--- src/rtl/mux_nt1_pipe_if.sv ---
// mux_nt1_pipe_if: handshake and bus bundle for mux_nt1_pipe.
//   slave  modport : the selector block (consumes in_*, out_ready, cnt_clr)
//   master modport : the surrounding logic / testbench
// Signals:
//   in_data[NUM_IN*WIDTH], in_sel[SEL_W], in_valid, in_ready  - upstream side
//   out_data[WIDTH], out_err, out_valid, out_ready             - downstream side
//   cnt_clr, sel_err_cnt[8]                                    - error counter
//   out_par (only with MUX_NT1_PIPE_PARITY_EN)                 - stored parity
interface mux_nt1_pipe_if #(
    parameter int WIDTH  = 32,
    parameter int NUM_IN = 8,
    parameter int SEL_W  = 3
);
    logic [NUM_IN*WIDTH-1:0] in_data;
    logic [SEL_W-1:0]        in_sel;
    logic                    in_valid;
    logic                    in_ready;
    logic [WIDTH-1:0]        out_data;
    logic                    out_err;
    logic                    out_valid;
    logic                    out_ready;
    logic                    cnt_clr;
    logic [7:0]              sel_err_cnt;
`ifdef MUX_NT1_PIPE_PARITY_EN
    logic                    out_par;
`endif

    modport slave (
        input  in_data, in_sel, in_valid, out_ready, cnt_clr,
`ifdef MUX_NT1_PIPE_PARITY_EN
        output out_par,
`endif
        output in_ready, out_data, out_err, out_valid, sel_err_cnt
    );

    modport master (
        output in_data, in_sel, in_valid, out_ready, cnt_clr,
`ifdef MUX_NT1_PIPE_PARITY_EN
        input  out_par,
`endif
        input  in_ready, out_data, out_err, out_valid, sel_err_cnt
    );
endinterface

--- src/rtl/mux_nt1_pipe.sv ---
// mux_nt1_pipe: N-to-1 WIDTH-bit registered selector feeding a 2-entry FIFO
// skid buffer, with out-of-range select detection and a saturating error count.
// Ports:
//   clk    - rising-edge clock
//   rst_n  - asynchronous active-low reset; discards buffered entries
//   bus    - mux_nt1_pipe_if.slave (in_*/out_* handshake, cnt_clr, sel_err_cnt)
// Optional feature: define MUX_NT1_PIPE_PARITY_EN to add bus.out_par, the
// XOR-reduce of the head entry's data, computed at push and stored per entry.
module mux_nt1_pipe #(
    parameter int WIDTH  = 32,
    parameter int NUM_IN = 8,
    parameter int SEL_W  = 3
) (
    input logic           clk,
    input logic           rst_n,
    mux_nt1_pipe_if.slave bus
);
    // Entry 0 is always the head; entry 1 only holds data when count == 2.
    logic [1:0][WIDTH-1:0] data_q, data_d;
    logic [1:0]            err_q, err_d;
    logic [1:0]            cnt_q, cnt_d;
    logic [7:0]            ecnt_q, ecnt_d;
`ifdef MUX_NT1_PIPE_PARITY_EN
    logic [1:0]            par_q, par_d;
`endif

    logic             push, pop, sel_err;
    logic [WIDTH-1:0] sel_data;

    assign push = bus.in_valid && bus.in_ready;
    assign pop  = bus.out_valid && bus.out_ready;

    // Channel select; out-of-range selects fall through to zero data.
    always_comb begin
        sel_data = '0;
        for (int k = 0; k < NUM_IN; k++) begin
            if (bus.in_sel == SEL_W'(k))
                sel_data = bus.in_data[k*WIDTH +: WIDTH];
        end
    end

    assign sel_err = (32'(bus.in_sel) >= NUM_IN);

    always_comb begin
        data_d = data_q;
        err_d  = err_q;
`ifdef MUX_NT1_PIPE_PARITY_EN
        par_d  = par_q;
`endif
        cnt_d  = cnt_q + {1'b0, push} - {1'b0, pop};

        if (pop) begin
            data_d[0] = data_q[1];
            err_d[0]  = err_q[1];
`ifdef MUX_NT1_PIPE_PARITY_EN
            par_d[0]  = par_q[1];
`endif
        end

        // Write slot is 1 only when one entry stays resident (count 1, no pop).
        if (push) begin
            if (cnt_q == 2'd1 && !pop) begin
                data_d[1] = sel_data;
                err_d[1]  = sel_err;
`ifdef MUX_NT1_PIPE_PARITY_EN
                par_d[1]  = ^sel_data;
`endif
            end else begin
                data_d[0] = sel_data;
                err_d[0]  = sel_err;
`ifdef MUX_NT1_PIPE_PARITY_EN
                par_d[0]  = ^sel_data;
`endif
            end
        end

        // Clear wins, but an error accepted in the clearing cycle still counts.
        ecnt_d = ecnt_q;
        if (bus.cnt_clr)
            ecnt_d = (push && sel_err) ? 8'd1 : 8'd0;
        else if (push && sel_err && ecnt_q != 8'hFF)
            ecnt_d = ecnt_q + 8'd1;
    end

    always_ff @(posedge clk or negedge rst_n) begin
        if (!rst_n) begin
            data_q <= '0;
            err_q  <= '0;
            cnt_q  <= '0;
            ecnt_q <= '0;
`ifdef MUX_NT1_PIPE_PARITY_EN
            par_q  <= '0;
`endif
        end else begin
            data_q <= data_d;
            err_q  <= err_d;
            cnt_q  <= cnt_d;
            ecnt_q <= ecnt_d;
`ifdef MUX_NT1_PIPE_PARITY_EN
            par_q  <= par_d;
`endif
        end
    end

    // All outputs derive from registered state only.
    assign bus.in_ready    = (cnt_q != 2'd2);
    assign bus.out_valid   = (cnt_q != 2'd0);
    assign bus.out_data    = bus.out_valid ? data_q[0] : '0;
    assign bus.out_err     = bus.out_valid & err_q[0];
    assign bus.sel_err_cnt = ecnt_q;
`ifdef MUX_NT1_PIPE_PARITY_EN
    assign bus.out_par     = bus.out_valid & par_q[0];
`endif
endmodule
--- src/flat_wrapper.sv ---
// flat-port wrapper written by rule: the top's interface ports become plain ports
module mux_nt1_pipe_flat 
#(
    parameter int WIDTH  = 32,
    parameter int NUM_IN = 8,
    parameter int SEL_W  = 3
)
  (clk, rst_n, bus_in_data, bus_in_sel, bus_in_valid, bus_out_ready, bus_cnt_clr, bus_in_ready, bus_out_data, bus_out_err, bus_out_valid, bus_sel_err_cnt);
  mux_nt1_pipe_if #(.WIDTH(WIDTH), .NUM_IN(NUM_IN), .SEL_W(SEL_W)) bus_i ();
  input logic clk;
  input logic rst_n;
  input wire logic [$bits(bus_i.in_data)-1:0] bus_in_data;
  input wire logic [$bits(bus_i.in_sel)-1:0] bus_in_sel;
  input wire logic [$bits(bus_i.in_valid)-1:0] bus_in_valid;
  input wire logic [$bits(bus_i.out_ready)-1:0] bus_out_ready;
  input wire logic [$bits(bus_i.cnt_clr)-1:0] bus_cnt_clr;
  output wire logic [$bits(bus_i.in_ready)-1:0] bus_in_ready;
  output wire logic [$bits(bus_i.out_data)-1:0] bus_out_data;
  output wire logic [$bits(bus_i.out_err)-1:0] bus_out_err;
  output wire logic [$bits(bus_i.out_valid)-1:0] bus_out_valid;
  output wire logic [$bits(bus_i.sel_err_cnt)-1:0] bus_sel_err_cnt;
  assign bus_i.in_data = bus_in_data;
  assign bus_i.in_sel = bus_in_sel;
  assign bus_i.in_valid = bus_in_valid;
  assign bus_i.out_ready = bus_out_ready;
  assign bus_i.cnt_clr = bus_cnt_clr;
  assign bus_in_ready = bus_i.in_ready;
  assign bus_out_data = bus_i.out_data;
  assign bus_out_err = bus_i.out_err;
  assign bus_out_valid = bus_i.out_valid;
  assign bus_sel_err_cnt = bus_i.sel_err_cnt;
  mux_nt1_pipe #(.WIDTH(WIDTH), .NUM_IN(NUM_IN), .SEL_W(SEL_W)) u_core (.clk(clk), .rst_n(rst_n), .bus(bus_i));
endmodule
--- config.mk ---
export PLATFORM = asap7
export DESIGN_NAME = mux_nt1_pipe_flat
export DESIGN_NICKNAME = d
export VERILOG_FILES = /design/src/rtl/mux_nt1_pipe_if.sv /design/src/rtl/mux_nt1_pipe.sv /design/src/flat_wrapper.sv
export SDC_FILE = /design/constraint.sdc
export NUM_CORES = 1
export LEC_CHECK = 0
export ABC_AREA = 1
export BUFFER_PORTS_ARGS = -buffer_cell BUFx2_ASAP7_75t_R
export CORE_UTILIZATION = 35
export CORNER = WC
export CTS_CLUSTER_DIAMETER = 50
export DETAILED_ROUTE_END_ITERATION = 10
export GPL_TIMING_DRIVEN = 0
export PLACE_DENSITY = 0.69
export SLEW_MARGIN = 20
export SYNTH_ARGS = -nofsm -noshare
export SYNTH_HDL_FRONTEND = slang
export SYNTH_SLANG_ARGS = --single-unit
--- constraint.sdc ---
# times in ps, capacitances in fF
create_clock -name clk -period 455 [get_ports clk]
set_input_delay 68.25 -clock clk [delete_from_list [all_inputs] [get_ports clk]]
set_output_delay 68.25 -clock clk [all_outputs]
set_load 1 [all_outputs]
---- After elaboration in Yosys (flattened, before gate mapping) ----
Index checks and enable logic that the tools add are counted.
cells by class
  add/sub/neg operators ................... 2
  equality and inequality tests ........... 9
  muxes and demuxes ....................... 16
  bitwise operators ....................... 1
  reductions and logical operators ........ 7
operators by type and width
  kind                                            count
  2-to-1 mux 32 bit                               12
  == test 3 bit (second input constant)           4
  2-to-1 mux 8 bit                                1
  == test 3 x 2 -> 1 bit (second input constant)  2
  == test 3 x 1 -> 1 bit (second input constant)  1
  logical AND 1 bit                               3
  zero test 3 bit                                 1
  2-to-1 mux 1 bit                                3
  adder 2 x 1 -> 2 bit                            1
  == test 2 x 1 -> 1 bit (second input constant)  1
  inequality test 2 bit (second input constant)   1
  AND reduction 2 bit                             1
  nonzero test 2 bit                              1
  subtractor 2 x 1 -> 2 bit                       1
  AND 1 bit                                       1
  zero test 1 bit                                 1
word-level totals
  bits in registers ....................... 75
  bits of input ports ..................... 264
  output and inout bits ................... 43
  logic and storage cells ................. 40

---- Logic depth before layout (Yosys ltp) ----
  word-level depth ........................ 11
  mapped depth ............................ 9

---- Worst setup path before layout ----
Ideal clock, no wire load.
  path type ............................... flip-flop to flip-flop
  start ................................... reg u_core.cnt_q[0]
  end ..................................... reg u_core.data_q[37] (netlist name)
  library setup time ...................... 37.7 ps
  data arrival time ....................... 367.3 ps
  data required time ...................... 417.3 ps
  slack ................................... 50.0 ps
  cell stages (with the launch flop) ...... 10
  buffers on the path ..................... 4
  clock period less this slack ............ 405.0 ps
  cells stage by stage .................... DFFASRHQNx1 BUFx6f NOR2x2 AND3x1 BUFx3 INVx2 BUFx3 BUFx2 AND2x2 AOI21x1
between the ends
  cells in the longest elaborated chain, start to end .. 5
  elaborated cells between the ends (all ways) .. 8
RTL lines
  what                             line                 source
  start, declared                  mux_nt1_pipe.sv:21   logic [1:0] cnt_q, cnt_d;
  start signal, assigned           mux_nt1_pipe.sv:97   cnt_q <= cnt_d;
  nonzero test 2 bit               mux_nt1_pipe.sv:107  assign bus.out_valid = (cnt_q != 2'd0);
  logical AND 1 bit                mux_nt1_pipe.sv:31   assign pop = bus.out_valid && bus.out_ready;
  zero test 1 bit                  mux_nt1_pipe.sv:62   if (cnt_q == 2'd1 && !pop) begin
  logical AND 1 bit                mux_nt1_pipe.sv:62
  AND reduction 2 bit (no line) *  n/a
  end signal, assigned             mux_nt1_pipe.sv:95   data_q <= data_d;
  end, declared                    mux_nt1_pipe.sv:19   logic [1:0][WIDTH-1:0] data_q, data_d;
Every way passes the cells marked *; elsewhere a longest branch is shown, timed or not.
A chain may end at the register's enable or synchronous reset.

---- Final worst setup path ----
  start ................................... reg u_core.cnt_q[0]
  end ..................................... out bus_out_data[24]
between the ends
  cells in the longest elaborated chain, start to end .. 2
RTL lines
  what                line                 source
  nonzero test 2 bit  mux_nt1_pipe.sv:107
  2-to-1 mux 32 bit   mux_nt1_pipe.sv:108  assign bus.out_data = bus.out_valid ? data_q[0] : '0;
  end, declared       flat_wrapper.sv:18   output wire logic [$bits(bus_i.out_data)-1:0] bus_out_data;
Every way passes these cells.

==> reports/qor.txt <==
Inserted Clock Buffers: 9
Die Y: 18.11 um
Synth warnings: 1
Clock Tree Root: BUFx4
WL/cell: 2.618 um
Nets@finish: 1370
Total grt overflow: 0
Number of global-route vias before repair: 8179
Pre-antenna DRT Iters: 4
Gate Count Post-Synth: 723
Largest net degree at the start of global routing: 32
Clock Tree Buf Depth: 2
Routed WL: 3218 um
Leak: 1240 nW
Final period util: 96.82%
Worst setup path category: reg -> out
Actual slew at the worst max-slew pin: 108.7 ps
Fin. Hold Viols: 0
Setup Skew: 4.627 ps
1st-iter DRT viols: 185
PortBufs: 294
Main area contributors after synthesis: DFFASRHQNx1, AOI22x1, NOR2x1
CP Cell Sequence: BUFx6f -> NAND2x2 -> BUFx6f -> AND2x2 -> BUFx2
H-tree depth: 3
Status: completed
Worst hold path type: in -> async
M2 Wirelength: 1090 um
Diodes inserted: 0
Via count: 8545
Rows: 59
Setup_tns: 0 ps
Max FO, Critical Path: 10
Synth Flop Type: DFFASRHQNx1
Initial Utilization: 35.55%
CTS tree: built
Slew Viols, Final: 0
CP endpoint kind: output port
I/O pins: 307
Unique masters post-synth: 26
Sequential area share after synthesis: 27.96%
Average cell area after synthesis: 0.1256 sq um
Worst path max stage delay: 95 ps
DR WL M3: 1492 um
Hold_ws: 24.03 ps
CP delay by family, top: buffers and inverters
Most common cell in the netlist: AOI22x1
Fraction of registers with async set/reset: 100.0%
Die width: 18.11 um
M4 routed WL: 458 um
Die ar.: 327.9 sq um
Synth top cells by count: AOI22x1, NOR2x1, NAND2x1
Worst path required time: 387 ps
Max-slew headroom: 66.03%
Synthesized area: 90.83 sq um
Core box area: 255.5 sq um
Area growth syn-to-layout: 34.51%
Worst skew pair latency: 91 ps
Slowest cell on the critical path: DFFASRHQNx1
Post-DRT Antenna Nets: 0
Share of post-route cells with drive strength above 1: 42.03%
First-pass GRT wire length: 4647 um
Clock-pin slew of the registers on the worst-case setup and hold paths: 36 ps
Worst setup SP type: flop
Gr usage total: 11.72%
RSZ-0062 raised after global routing: yes
Final Critical Period: 440.5 ps
Fmax achieved: 2270 MHz
Via density: 6.953
Post-route DRC: 0
Setup violators final: 0
CP most frequent cell: BUFx6f
Routability-driven placement congestion ratio: 0.6117
Share of the synthesized area in the top cell type: 27.96%
Buf/Inv on CP: 3
Clk sink count: 67
Power Density: 7286 nW/um^2
# Max-Cap Violations: 0
Data arrival, critical path: 372 ps
Dpl hpwl: 2707 um
Seq cells post-synth: 67
Max IR drop VDD: 0.002702 V
Post-synth top area cell: DFFASRHQNx1
stage by stage:
stage | power, W | worst slack (ps) | utilization (%) | cell area, sq um | instances
after floorplan | 0.0006401 | 50.05 | - | 94.03 | 796
after global placement | 0.0007720 | 6.175 | 46.54 | 118.9 | 1208
after detailed placement | 0.0007795 | 3.672 | 46.80 | 119.6 | 1210
after CTS | 0.0008849 | -3.663 | 47.61 | 121.6 | 1227
after global routing | 0.0009275 | -3.529 | 47.82 | 122.2 | 1229
final | 0.0008902 | 14.46 | 47.82 | 122.2 | 1229
per-layer routing:
metal	GRT usage [%]	share of wire [%]
M6	0	0
M3	23.04	46
M2	24.12	34
M7	0	0
M5	3.848	5.5
M4	6.612	14
registers in the layout, indices dropped and copies added (netlist names):
name and cells:
u_core.err_q 1, u_core.data_q 64, u_core.cnt_q 2
what timing repair did:
action | CTS | global route
setup endpoints to repair | 29 | 54
resized for setup | 4 | 16
hold buffers | 1 | 1
cloned | 0 | 0
endpoints found under the hold margin | 12 | 1
pin swaps | 0 | 1
setup buffers | 0 | 1
path summary, 6_finish.rpt:
kind                                 startpoint           endpoint  slack (ps)  depth (start not counted)
worst max register to register  u_core.cnt_q[0]  u_core.data_q[16]          17                          8
max in group asynchronous                 rst_n  u_core.data_q[53]         305                          5
worst max-delay path            u_core.cnt_q[0]   bus_out_data[24]          14                          5
min in group clk                   bus_in_valid  u_core.data_q[50]          30                          3
worst min-delay path                      rst_n  u_core.data_q[29]          24                          3
worst min register to register  u_core.err_q[0]    u_core.err_q[0]         100                          3
worst register-to-register path, delay by kind of cell (launching register included):
kind | cells | stage delay (ps)
buffers and inverters | 4 | 172
and+or+nand+nor | 3 | 120
AOI/OAI and AO/OA | 1 | 27
DFF | 1 | 90
cell families after synthesis:
family                 count (synthesis)  share of synthesized area (%)
AND/OR/NAND/NOR                      333                          33.55
AO/OA/AOI/OAI                        208                          29.57
buffers and inverters                112                          8.652
flip-flops                            67                          27.96
other                                  2                        0.09631
XOR/XNOR                               1                         0.1766
layout by cell type, fill, tap and decap left out, types with 4 or more instances in the layout:
master | Yosys | layout
AND2x2 | 63 | 63
AND3x1 | 51 | 51
AND4x1 | 42 | 42
AO21x1 | 9 | 9
AOI21x1 | 53 | 53
AOI22x1 | 96 | 96
BUFx2 | 39 | 324
BUFx3 | 24 | 32
BUFx4 | 0 | 10
BUFx6f | 5 | 9
DFFASRHQNx1 | 67 | 67
INVx1 | 35 | 35
INVx2 | 6 | 6
NAND2x1 | 75 | 74
NAND2x2 | 4 | 5
NOR2x1 | 90 | 90
NOR2x2 | 4 | 4
OAI21x1 | 49 | 49
TIEHIx1 | 1 | 67
TIELOx1 | 1 | 8
final cells by class:
class	count	area (sq um)
plain buffers	70	6.226
clock buffers	14	1.750
clock inverters	2	0.1750
fillers	1472	133.3
inverters	42	1.954
multi-input cells	542	57.55
flip-flops and latches	67	25.40
well taps	118	3.441
tie cells	75	3.281
repair buffers	299	22.41
power breakdown:
| group | switching, W | internal [W] | total [W] |
|---|---|---|---|
| sequential | 0.0000315 | 0.000238 | 0.000270 |
| clock | 0.0000491 | 0.0000570 | 0.000106 |
| combinational | 0.000272 | 0.000242 | 0.000514 |
Note: power is estimated with default switching activity, not from simulation.
